**src/rtl/anode_scan_driver_if.sv**
```systemverilog
// rtl/anode_scan_driver_if.sv - data/enable inputs and anode/segment outputs of the scan driver
// Display-side bundle; the register side drives Data/EN, the driver returns An/Seg/Frame_Done.
interface anode_scan_driver_if #(
    parameter int ANCHO = 4
);
    localparam int W = 2 ** ANCHO;
    localparam int D = W / 4;

    logic [W-1:0] Data;
    logic         EN;
    logic [D-1:0] An;
    logic [6:0]   Seg;
    logic         Frame_Done;

    modport master (output Data, output EN, input An, input Seg, input Frame_Done);
    modport slave  (input Data, input EN, output An, output Seg, output Frame_Done);
endinterface

```
**src/rtl/anode_scan_driver.sv**
```systemverilog
// rtl/anode_scan_driver.sv - frame-coherent 7-segment anode scanner (ANODE_LZB_EN: leading-zero blanking)
// Data is snapshotted only in IDLE and at frame wrap, so register writes never tear a frame.
module anode_scan_driver #(
    parameter int ANCHO    = 4,
    parameter int PRESCALE = 50000
) (
    input  logic               clk,
    input  logic               rst,
    anode_scan_driver_if.slave bus
);
    localparam int W  = 2 ** ANCHO;
    localparam int D  = W / 4;
    localparam int PW = $clog2(PRESCALE);
    localparam int IW = (D > 1) ? $clog2(D) : 1;

    localparam logic [0:0] ST_IDLE = 1'b0;
    localparam logic [0:0] ST_SCAN = 1'b1;

    logic [0:0]    state_q, state_d;
    logic [PW-1:0] presc_q, presc_d;
    logic [IW-1:0] idx_q, idx_d;
    logic [W-1:0]  snap_q, snap_d;
    logic [D-1:0]  an_q, an_d;
    logic [6:0]    seg_q, seg_d;
    logic          done_q, done_d;
    logic          tick, last, blank;
    logic [3:0]    nib;

    function automatic logic [6:0] seg_decode(input logic [3:0] n);
        case (n)
            4'h0: seg_decode = 7'h40;
            4'h1: seg_decode = 7'h79;
            4'h2: seg_decode = 7'h24;
            4'h3: seg_decode = 7'h30;
            4'h4: seg_decode = 7'h19;
            4'h5: seg_decode = 7'h12;
            4'h6: seg_decode = 7'h02;
            4'h7: seg_decode = 7'h78;
            4'h8: seg_decode = 7'h00;
            4'h9: seg_decode = 7'h10;
            4'hA: seg_decode = 7'h08;
            4'hB: seg_decode = 7'h03;
            4'hC: seg_decode = 7'h46;
            4'hD: seg_decode = 7'h21;
            4'hE: seg_decode = 7'h06;
            default: seg_decode = 7'h0E;
        endcase
    endfunction

    assign tick = (presc_q == PW'(PRESCALE - 1));
    assign last = (idx_q == IW'(D - 1));
    assign nib  = snap_q[int'(idx_q) * 4 +: 4];

    // EN low takes priority over every SCAN action, including the frame wrap.
    always_comb begin
        state_d = state_q;
        presc_d = presc_q;
        idx_d   = idx_q;
        snap_d  = snap_q;
        done_d  = 1'b0;
        if (state_q == ST_IDLE || !bus.EN) begin
            state_d = bus.EN ? ST_SCAN : ST_IDLE;
            presc_d = '0;
            idx_d   = '0;
            snap_d  = bus.Data;
        end else if (tick) begin
            presc_d = '0;
            idx_d   = last ? '0 : idx_q + IW'(1);
            if (last) begin
                snap_d = bus.Data;
                done_d = 1'b1;
            end
        end else begin
            presc_d = presc_q + PW'(1);
        end
    end

`ifdef ANODE_LZB_EN
    logic [IW-1:0] msn;
    always_comb begin
        msn = '0;
        for (int k = 0; k < D; k++) begin
            if (snap_q[k * 4 +: 4] != 4'h0) msn = IW'(k);
        end
    end
    assign blank = (idx_q > msn);
`else
    assign blank = 1'b0;
`endif

    always_comb begin
        an_d  = '1;
        seg_d = 7'h7F;
        if (state_q == ST_SCAN && bus.EN && !blank) begin
            an_d  = ~(D'(1) << idx_q);
            seg_d = seg_decode(nib);
        end
    end

    always_ff @(posedge clk) begin
        if (rst) begin
            state_q <= ST_IDLE;
            presc_q <= '0;
            idx_q   <= '0;
            snap_q  <= '0;
            an_q    <= '1;
            seg_q   <= 7'h7F;
            done_q  <= 1'b0;
        end else begin
            state_q <= state_d;
            presc_q <= presc_d;
            idx_q   <= idx_d;
            snap_q  <= snap_d;
            an_q    <= an_d;
            seg_q   <= seg_d;
            done_q  <= done_d;
        end
    end

    assign bus.An         = an_q;
    assign bus.Seg        = seg_q;
    assign bus.Frame_Done = done_q;
endmodule

```
**src/flat_wrapper.sv**
```systemverilog
// flat-port wrapper written by rule: the top's interface ports become plain ports
module anode_scan_driver_flat 
#(
    parameter int ANCHO    = 4,
    parameter int PRESCALE = 50000
)
  (clk, rst, bus_Data, bus_EN, bus_An, bus_Seg, bus_Frame_Done);
  anode_scan_driver_if #(.ANCHO(ANCHO)) bus_i ();
  input  logic clk;
  input  logic rst;
  input wire logic [$bits(bus_i.Data)-1:0] bus_Data;
  input wire logic [$bits(bus_i.EN)-1:0] bus_EN;
  output wire logic [$bits(bus_i.An)-1:0] bus_An;
  output wire logic [$bits(bus_i.Seg)-1:0] bus_Seg;
  output wire logic [$bits(bus_i.Frame_Done)-1:0] bus_Frame_Done;
  assign bus_i.Data = bus_Data;
  assign bus_i.EN = bus_EN;
  assign bus_An = bus_i.An;
  assign bus_Seg = bus_i.Seg;
  assign bus_Frame_Done = bus_i.Frame_Done;
  anode_scan_driver #(.ANCHO(ANCHO), .PRESCALE(PRESCALE)) u_core (.clk(clk), .rst(rst), .bus(bus_i));
endmodule
```
**config.mk**
```make
export PLATFORM = ihp-sg13g2
export DESIGN_NAME = anode_scan_driver_flat
export DESIGN_NICKNAME = d
export VERILOG_FILES = /design/src/rtl/anode_scan_driver_if.sv /design/src/rtl/anode_scan_driver.sv /design/src/flat_wrapper.sv
export SDC_FILE = /design/constraint.sdc
export NUM_CORES = 1
export LEC_CHECK = 0
export BUFFER_PORTS_ARGS = -buffer_cell sg13g2_buf_2
export CELL_PAD_IN_SITES_DETAIL_PLACEMENT = 0
export CELL_PAD_IN_SITES_GLOBAL_PLACEMENT = 1
export CORE_MARGIN = 22
export CORE_UTILIZATION = 47
export CTS_CLUSTER_SIZE = 5
export DETAILED_ROUTE_END_ITERATION = 12
export PLACE_DENSITY_LB_ADDON = 0.3
export SLEW_MARGIN = 10
export SYNTH_ARGS = -nofsm -noshare
export SYNTH_HDL_FRONTEND = slang
export SYNTH_SLANG_ARGS = --single-unit
```
**constraint.sdc**
```tcl
create_clock -name clk -period 1.75 [get_ports clk]
set_clock_uncertainty 0.2 [all_clocks]
set_input_delay 0.2625 -clock clk [delete_from_list [all_inputs] [get_ports clk]]
set_output_delay 0.2625 -clock clk [all_outputs]
set_load 0.1 [all_outputs]
```
After elaboration in Yosys (flattened, before gate mapping)
Memories as Yosys holds them, arrays and structs flattened. A register that Yosys moved wholly into a read port is not among the register bits.
Index checks and enable logic that the tools add are counted.
- $add $sub $neg: 2
- eq/ne operators: 2
- shift operators: 2
- multiplexer cells: 6
- bitwise operators: 4
- reductions and logical operators: 10
- operators with widths (kind ; number):
    2-to-1 mux 16 bit ; 3
    adder 16 x 1 -> 16 bit, second input constant ; 1
    equality test 16 bit, second input constant ; 1
    variable part select 16 x 5 -> 4 bit ; 1
    OR reduction 3 bit ; 2
    NOT 4 bit ; 1
    nonzero test 2 bit ; 2
    OR reduction 2 bit ; 2
    left shift 1 x 2 -> 4 bit, first input constant ; 1
    NOT 1 bit ; 3
    adder 2 x 1 -> 2 bit, second input constant ; 1
    equality test 2 bit, second input constant ; 1
    2-to-1 mux 1 bit ; 2
    2-to-1 mux 2 bit ; 1
    AND reduction 2 bit ; 1
    logical AND 1 bit ; 1
    logical NOT 1 bit ; 1
    logical OR 1 bit ; 1
- flip-flop bits (word level): 40
- bits in read-only memories: 112
- input port bits: 19
- output and inout bits: 12
- logic and storage cells: 33
- memories: 1
- memories (name ; words ; bits a word ; read ports ; clocked after memory_dff ; wr ports ; line ; text):
    (name not given) ; 16 ; 7 ; 1 ; 1 ; 0 ; anode_scan_driver.sv:30 ; case (n)

Logic depth before layout (Yosys ltp)
Gate-level depths: netlist of the first run.
- depth in word-level cells: 4
- depth in mapped cells: 6
- mapped depth without buffers: 5

Least setup slack after synthesis of the first run
Ideal clock, no wire load.
- path type: register to register
- start: register u_core.presc_q[0]
- end: register u_core.snap_q[0]
- setup time: 118 ps
- arrival: 1222 ps
- required time: 1432 ps
- path slack: 210 ps
- stages on the path, launching flop included: 7
- buffers on the path: 1
- clock period less this slack: 1540 ps
- cells stage by stage: dfrbpq_1 nand4_1 nor4_2 and3_2 a21oi_2 buf_8 mux2_1
- longest elaborated chain between the ends: 3
- ends and longest elaborated chain (what ; line ; text):
    start, declared ; anode_scan_driver.sv:20 ; logic [PW-1:0] presc_q, presc_d;
    start signal, assigned ; anode_scan_driver.sv:111 ; presc_q <= presc_d;
    equality test 16 bit ; anode_scan_driver.sv:50 ; assign tick = (presc_q == PW'(PRESCALE - 1));
    nonzero test 2 bit (no source line) ; n/a ;
    AND reduction 2 bit (no source line) ; n/a ;
    end signal, assigned ; anode_scan_driver.sv:113 ; snap_q <= snap_d;
    end, declared ; anode_scan_driver.sv:22 ; logic [W-1:0] snap_q, snap_d;
Every way passes these cells.
A chain may end at the register's enable or synchronous reset.

Worst setup path in the final report of the first run
- start: register u_core.presc_q[0]
- end: register u_core.snap_q[12]
The elaborated chain is that of the path after synthesis.

==> impl_metrics.yaml, run 1 <==
final_layout:
  mostFrequentLayoutCells: "dfrbpq_1 (47), tiehi (47), nor2b_1 (37), buf_2 (31), nor2_1 (26)"
  drive_above_1_share: 0.160
  final_cell_area_um2: 5010
  antenna-diode-count: 0
  syn2layout_area_growth_pct: 18.9
  nets: 333
placement:
  place_area_um2: 4840
  hpwl_um: 4440
  portBuffers: 30
  preCtsSetupSlack_ps: 154
  gp_congestion: 0.502
drt:
  wl_metal2_um: 2940
  drc: 0
  drt_iter0_drc: 39
  route.metal3.wl_um: 2750
  routed_wl_um: 5700
  metal4_length_um: 7
  wl_per_cell_um: 18.2
  dr_total_vias: 1534
  drtPass1Iterations: 3
  ant_nets: 0
  via_per_inst: 4.90
clock_tree:
  cts-root-buf: "buf_4"
  cts.sink_count: 47
  cts-resized-gates: 0
  cts_tree: "done"
  path_clk_slew_ps: 40
  clock_latency_ps: 220
  clockBufferDepth: 2
  cts_inserted_buffers: 9
  postCtsHoldBufs: 2
  htreeDepth: 3
  cts_setup_buffers: 0
logic_synthesis:
  synth_area_leaders: "dfrbpq_1 (55%), nor2b_1 (8.0%), mux2_1 (5.2%), nor2_1 (4.5%), mux4_1 (3.6%)"
  netlist_instances: 220
  synth_top_area_frac: 0.546
  synth-seq-cells: 47
  yosys_warnings: 1
  avgSynthCellArea_um2: 19.2
  yosysUniqueCellTypes: 28
  yosys.area.top_type: "dfrbpq_1"
  syn_area_um2: 4220
  yosysSeqAreaShare: 0.546
hold_path:
  hp-class: "input pin to register"
  worstHoldStart: "bus_Data[9]"
power:
  finalPower_mw: 1.99
  irDropWorstVdd_mv: 3.79
  pwr-share-clk: 0.201
  switching_share: 0.144
  pwr_density_cell_nw_per_um2: 397
  p_leak_nw: 241
  pwr-share-seq: 0.730
  pwr-share-comb: 0.069
  p_int_mw: 1.70
  p_switching_mw: 0.286
grt:
  grt.metal4_usage: 0
  busiest_layer: "Metal2"
  overflow: 0
  grt_pass1_wl_um: 9480
  track_usage: 0.0444
  grt_pass1_vias: 1673
  grt_max_degree: 9
  use_metal2: 0.103
  antenna_found_initial: 0
  metal3_usage: 0.0772
sta:
  finalSetupTns_ps: 0
  hold_violations: 0
  slew_headroom: 0.881
  fin_ws_ps: 154
  finalSetupViolCount: 0
  tightest_slew_ps: 297
  drv_slew: 0
  fin_hold_ws_ps: 91.3
  rsz0062_at_grt: "no"
  fmax_mhz: 626
  min_period_ps: 1600
  drv_fanout: 0
  fin_crit_sh: 0.912
critical_path:
  crit_fanout: 8
  cp_cell_sequence: "nand4_1, nor4_2, and3_2, a21oi_2, buf_1, mux2_2"
  cp_slowest_cell: "dfrbpq_1"
  end_kind: "register"
  criticalPathCategory: "register to register"
  max_stage_delay_ps: 230
  startpoint_type: "register"
  arrival_ps: 1500
  critPathLaunch: "u_core.presc_q[0]"
  reg2reg_from: "u_core.presc_q[0]"
  required_ps: 1660
die:
  num_io_pins: 31
  rows: 24
  core-area_um2: 8580
  die_area_um2: 19200
  die_x_um: 139
  n_tap_cell: 0
  initial_core_util: 0.492
  die_h_um: 139
status:
  status: "finished clean"
run:
  drv_cap: 0
==> logic make-up (layout without fill, tap and decap cells) <==
group | count (synthesis) | in the layout | share of synthesized area
flops | 47 | 47 | 0.546
mux | 22 | 22 | 0.116
simple gates | 110 | 110 | 0.227
compound gates | 8 | 8 | 0.0202
other cells | 1 | 47 | 0.00172
buf+inv | 14 | 61 | 0.0267
xor+xnor | 18 | 18 | 0.0620
==> path summary, 6_finish.rpt <==
kind                                          end  slack, ps  cells past startpoint
worst max register to register  u_core.snap_q[12]        150                      6
worst min-delay path             u_core.snap_q[9]         90                      3
worst max-delay path            u_core.snap_q[12]        150                      6
worst min register to register  u_core.presc_q[0]        120                      1
==> power by group through the flow <==
stage / Sequential, mW / Clock, mW / Combinational (mW)
after global routing: 1.45 / 0.461 / 0.150
after CTS: 1.45 / 0.424 / 0.137
after floorplan: 1.48 / 0 / 0.0906
after global placement: 1.47 / 0 / 0.133
final: 1.45 / 0.401 / 0.137
after detailed placement: 1.47 / 0 / 0.134
==> metal layers <==
metal | up-vias | part of all wire
Metal3 | 4 | 0.48
Metal5 | - | 0
Metal2 | 623 | 0.52
Metal1 | 907 | -
Metal4 | 0 | 0.0012
==> Yosys cell counts, drive strengths merged <==
cell type / instances
xor2: 10
buf: 11
a22oi: 1
and2: 3
a221oi: 1
nor3: 4
nand2b: 6
mux2: 18
a21oi: 4
or2: 3
inv: 3
nor2b: 37
o21ai: 2
nand4: 5
nand2: 15
nor4: 1
nor2: 26
and3: 2
tiehi: 1
nand3: 8
mux4: 4
xnor2: 8
dfrbpq: 47
==> state kept, by name, summed over array words and instances (netlist names) <==
register / count
u_core.state_q: 1
u_core.snap_q: 16
u_core.bus.An: 4
u_core.bus.Seg: 7
u_core.idx_q: 2
u_core.presc_q: 16
u_core.bus.Frame_Done: 1
==> stage by stage <==
step                std cells  utilization
floorplan                 266            -
global placement          301        0.565
detailed placement        301        0.565
CTS                       313        0.584
global route              313        0.584
finish                    313        0.584
==> critical path, delay by kind of cell, from the launching register on <==
family	cells	cell delay, ps
AOI/OAI and AO/OA	1	80
DFF	1	230
and+or+nand+nor	3	580
buffers and inverters	1	190
muxes	1	190
==> layout make-up <==
cell class / instances / area, um2
inverters: 3 / 16.3
tie cells: 47 / 341
fillers: 477 / 3570
flip-flops and latches: 47 / 2300
clock inverters: 1 / 5.44
multi-input cells: 158 / 1790
clock buffers: 9 / 131
repair buffers: 48 / 423
No activity file was read; power rests on OpenSTA's default activity.
==> inputs of run 2 (changes only) <==
--- a/config.mk
+++ b/config.mk
@@ -13,6 +13,7 @@
 export CTS_CLUSTER_SIZE = 5
 export DETAILED_ROUTE_END_ITERATION = 12
 export PLACE_DENSITY_LB_ADDON = 0.3
+export RECOVER_POWER = 25
 export SLEW_MARGIN = 10
 export SYNTH_ARGS = -nofsm -noshare
 export SYNTH_HDL_FRONTEND = slang
==> impl_metrics.yaml, run 2 (synthesis results as in run 1) <==
placement:
  place_inst: 301
  portBuffers: 30
  hpwl_um: 4440
  gp_congestion: 0.502
  preCtsSetupSlack_ps: 154
drt:
  drtPass1Iterations: 3
  ant_nets: 0
  routed_wl_um: 5700
  dr_total_vias: 1532
  wl_per_cell_um: 18.2
  drt_iter0_drc: 40
  drc: 0
  via_per_inst: 4.89
critical_path:
  r2r-end: "u_core.snap_q[12]"
  max_stage_delay_ps: 230
  end_kind: "register"
  path_buf_inv: 1
  startpoint_type: "register"
  critPathTopFamily: "simple AND/OR/NAND/NOR gates"
  cp_slowest_cell: "dfrbpq_1"
  crit_fanout: 8
  cp_cell_sequence: "nand4_1, nor4_2, and3_2, a21oi_2, buf_1, mux2_2"
  criticalPathCategory: "register to register"
  r2r_setup_slack_ps: 150
  required_ps: 1660
  arrival_ps: 1500
  reg2reg_from: "u_core.presc_q[0]"
  rr_worst_depth: 6
hold_path:
  hp-class: "input pin to register"
  whs_endpoint: "u_core.snap_q[9]"
  worstHoldStart: "bus_Data[9]"
  whs_path_depth: 3
grt:
  grt.metal4_usage: 0
  grt_pass1_vias: 1673
  grt_max_degree: 9
  grt_pass1_wl_um: 9480
  antenna_found_initial: 0
  busiest_layer: "Metal2"
  use_metal2: 0.103
  metal3_usage: 0.0772
  track_usage: 0.0444
  overflow: 0
power:
  p_leak_nw: 241
  pwr_density_cell_nw_per_um2: 399
  irDropWorstVdd_mv: 3.79
status:
  status: "finished clean"
sta:
  tightest_slew_ps: 429
  fin_ws_ps: 155
  hold_violations: 0
  rsz0062_at_grt: "no"
  drv_fanout: 0
  min_period_ps: 1600
  finalSetupViolCount: 0
  fin_crit_sh: 0.911
  slew_headroom: 0.829
  finalSetupTns_ps: 0
  fmax_mhz: 627
  drv_slew: 0
final_layout:
  fillers: 485
  drive_above_1_share: 0.118
  stdcell_count: 313
  syn2layout_area_growth_pct: 18.3
  antenna-diode-count: 0
  nets: 333
  mostFrequentLayoutCells: "dfrbpq_1 (47), tiehi (47), nor2b_1 (37), buf_1 (28), nor2_1 (26)"
clock_tree:
  clockBufferDepth: 2
  path_clk_slew_ps: 40
  cts.sink_count: 47
  cts_setup_buffers: 0
  cts_inserted_buffers: 9
  cts-root-buf: "buf_4"
  clock_latency_ps: 220
  htreeDepth: 3
  cts_tree: "done"
die:
  core-area_um2: 8580
  rows: 24
  die_h_um: 139
  die_x_um: 139
  die_area_um2: 19200
  num_io_pins: 31
  initial_core_util: 0.492
  n_tap_cell: 0
run:
  drv_cap: 0
-- run 2: metal layers --
layer   routed length [um]  vias up
Metal1                   -      908
Metal2                2960      622
Metal3                2740        2
Metal4                   4        0
Metal5                   0        -
-- run 2: worst reg2reg max path: stages, from the launching register on --
cell and delay [ps]:
dfrbpq_1 230, nand4_1 210, nor4_2 180, and3_2 190
a21oi_2 80, buf_1 190, mux2_2 190
-- run 2: metrics by stage --
stage / area [um2] / util / hold WS [ps] / power, mW
6_report: 4990 / 0.582 / 91.3 / 1.99
5_1_grt: 4990 / 0.582 / 63.3 / 2.06
4_1_cts: 5010 / 0.584 / 78.6 / 2.01
3_5_place_dp: 4840 / 0.565 / 103 / 1.61
3_3_place_gp: 4840 / 0.565 / 98.2 / 1.60
2_1_floorplan: 4550 / - / 83.4 / 1.57
-- run 2: power breakdown --
| part | switching [mW] | internal (mW) |
|---|---|---|
| Sequential | 0.00707 | 1.45 |
| Clock | 0.211 | 0.190 |
| Combinational | 0.0692 | 0.0666 |
| Total | 0.287 | 1.70 |
-- run 2: how the worst max path moves through the flow --
| stage | from | endpoint | slack [ps] | depth (start not counted) |
|---|---|---|---|---|
| final | u_core.presc_q[0] | u_core.snap_q[12] | 150 | 6 |
| after global routing | u_core.presc_q[0] | u_core.snap_q[12] | 50 | 6 |
| after detailed placement | u_core.presc_q[0] | u_core.snap_q[12] | 150 | 6 |
| after floorplan | u_core.presc_q[0] | u_core.snap_q[0] | 210 | 6 |
| after global placement | u_core.presc_q[0] | u_core.snap_q[12] | 210 | 6 |
| after CTS | u_core.presc_q[0] | u_core.snap_q[12] | 130 | 6 |
-- run 2: cell type report --
class                      instances  area [um2]  area share
clock buffer                       9         131      0.0262
clock inverter                     1        5.44     0.00109
inverter                           3        16.3     0.00327
multi-input combinational        158        1790       0.360
sequential                        47        2300       0.461
tie                               47         341      0.0684
timing repair buffer              48         399      0.0800
-- run 2: timing repair --
| action | CTS | global route |
|---|---|---|
| gates resized for setup | 0 | 0 |
| hold endpoints to repair | 1 | 0 |
| hold buffers | 2 | 0 |
==> inputs of run 3 (changes only) <==
--- a/config.mk
+++ b/config.mk
@@ -5,13 +5,13 @@
 export SDC_FILE = /design/constraint.sdc
 export NUM_CORES = 1
 export LEC_CHECK = 0
-export BUFFER_PORTS_ARGS = -buffer_cell sg13g2_buf_2
 export CELL_PAD_IN_SITES_DETAIL_PLACEMENT = 0
 export CELL_PAD_IN_SITES_GLOBAL_PLACEMENT = 1
 export CORE_MARGIN = 22
-export CORE_UTILIZATION = 47
+export CORE_UTILIZATION = 50
 export CTS_CLUSTER_SIZE = 5
 export DETAILED_ROUTE_END_ITERATION = 12
+export DONT_BUFFER_PORTS = 1
 export PLACE_DENSITY_LB_ADDON = 0.3
 export RECOVER_POWER = 25
 export SLEW_MARGIN = 10
==> impl_metrics.yaml, run 3 (synthesis results as in run 1) <==
status:
  status: "complete, but fails checks"
  violations: "negative hold slack"
critical_path:
  path_buf_inv: 1
  arrival_ps: 1490
  startpoint_type: "register"
  max_stage_delay_ps: 230
  required_ps: 1660
  critPathTopFamily: "simple AND/OR/NAND/NOR gates"
  cp_cell_sequence: "nand4_1, nor4_2, and3_2, a21oi_2, buf_1, mux2_2"
  criticalPathCategory: "register to register"
  crit_fanout: 8
  end_kind: "register"
  cp_slowest_cell: "dfrbpq_1"
grt:
  grt_pass1_vias: 1643
  track_usage: 0.0478
  grt_max_degree: 27
  overflow: 0
  antenna_found_initial: 0
  grt_pass1_wl_um: 9530
sta:
  slew_headroom: 0.834
  fmax_mhz: 636
  tightest_slew_ps: 417
  fin_hold_ws_ps: -4.14
  min_period_ps: 1570
  fin_crit_sh: 0.899
  drv_slew: 0
  drv_fanout: 0
  finalSetupViolCount: 0
  rsz0062_at_grt: "no"
  finalSetupTns_ps: 0
  hold_violations: 4
drt:
  drtPass1Iterations: 4
  ant_nets: 0
  wl_per_cell_um: 20.9
  via_per_inst: 5.27
  drt_iter0_drc: 51
  routed_wl_um: 5940
  dr_total_vias: 1501
  drc: 0
die:
  initial_core_util: 0.507
  rows: 24
  core-area_um2: 8320
  n_tap_cell: 0
  die_h_um: 136
  num_io_pins: 31
  die_area_um2: 18500
  die_x_um: 136
clock_tree:
  cts.sink_count: 47
  cts_tree: "done"
  cts_setup_buffers: 0
  path_clk_slew_ps: 50
  postCtsHoldBufs: 5
  cts_inserted_buffers: 9
  htreeDepth: 3
  clockBufferDepth: 2
  clock_latency_ps: 230
  cts-root-buf: "buf_4"
  cts-resized-gates: 0
final_layout:
  syn2layout_area_growth_pct: 14.2
  nets: 305
  fillers: 442
  antenna-diode-count: 0
  drive_above_1_share: 0.0667
  mostFrequentLayoutCells: "dfrbpq_1 (47), tiehi (47), nor2b_1 (37), nor2_1 (26), nand2_1 (15)"
placement:
  portBuffers: 0
  gp_congestion: 0.502
  hpwl_um: 4190
power:
  finalPower_mw: 2.00
  pwr_density_cell_nw_per_um2: 415
  irDropWorstVdd_mv: 1.79
  p_leak_nw: 239
run:
  drv_cap: 0
hold_path:
  hp-class: "input pin to register"
-- run 3: path summary, 6_finish.rpt --
kind         depth (start not counted)              start  slack [ps]           endpoint
min reg2reg                          1  u_core.presc_q[0]         120  u_core.presc_q[0]
max                                  6  u_core.presc_q[0]         180  u_core.snap_q[12]
max reg2reg                          6  u_core.presc_q[0]         180  u_core.snap_q[12]
min                                  2                rst          -4   u_core.snap_q[1]
-- run 3: worst register-to-register path, delay by kind of cell, from the launching register on --
kind,cells,stage delay [ps]
mux,1,190
compound gates,1,60
flops,1,230
simple gates,3,580
buf+inv,1,190
-- run 3: per-layer routing --
layer	GRT usage	wire, um
Metal5	0	0
Metal3	0.0823	2880
Metal2	0.112	3020
Metal4	0	43
-- run 3: where the power goes --
group / total, mW / internal (mW) / switching, mW
combinational: 0.111 / 0.0623 / 0.0484
clock: 0.416 / 0.191 / 0.225
sequential: 1.47 / 1.45 / 0.0247
total: 2.00 / 1.70 / 0.298
-- run 3: layout make-up --
| cell class | instances | area, um2 | area share |
|---|---|---|---|
| inverters | 3 | 16.3 | 0.00339 |
| multi-input cells | 158 | 1790 | 0.373 |
| repair buffers | 20 | 227 | 0.0471 |
| tie cells | 47 | 341 | 0.0708 |
| clock inverters | 1 | 5.44 | 0.00113 |
| clock buffers | 9 | 131 | 0.0271 |
| flip-flops and latches | 47 | 2300 | 0.478 |
-- run 3: metrics by stage --
| step | cell area (um2) | cells | setup slack, ps | utilization | hold WS, ps |
|---|---|---|---|---|---|
| 2_1_floorplan | 4550 | 266 | 210 | - | 83.4 |
| 3_3_place_gp | 4530 | 265 | 221 | 0.544 | 94.3 |
| 3_5_place_dp | 4530 | 265 | 191 | 0.544 | 105 |
| 4_1_cts | 4740 | 280 | 177 | 0.570 | 1.77 |
| 5_1_grt | 4820 | 285 | 54.9 | 0.579 | 0.375 |
| 6_report | 4820 | 285 | 177 | 0.579 | -4.14 |
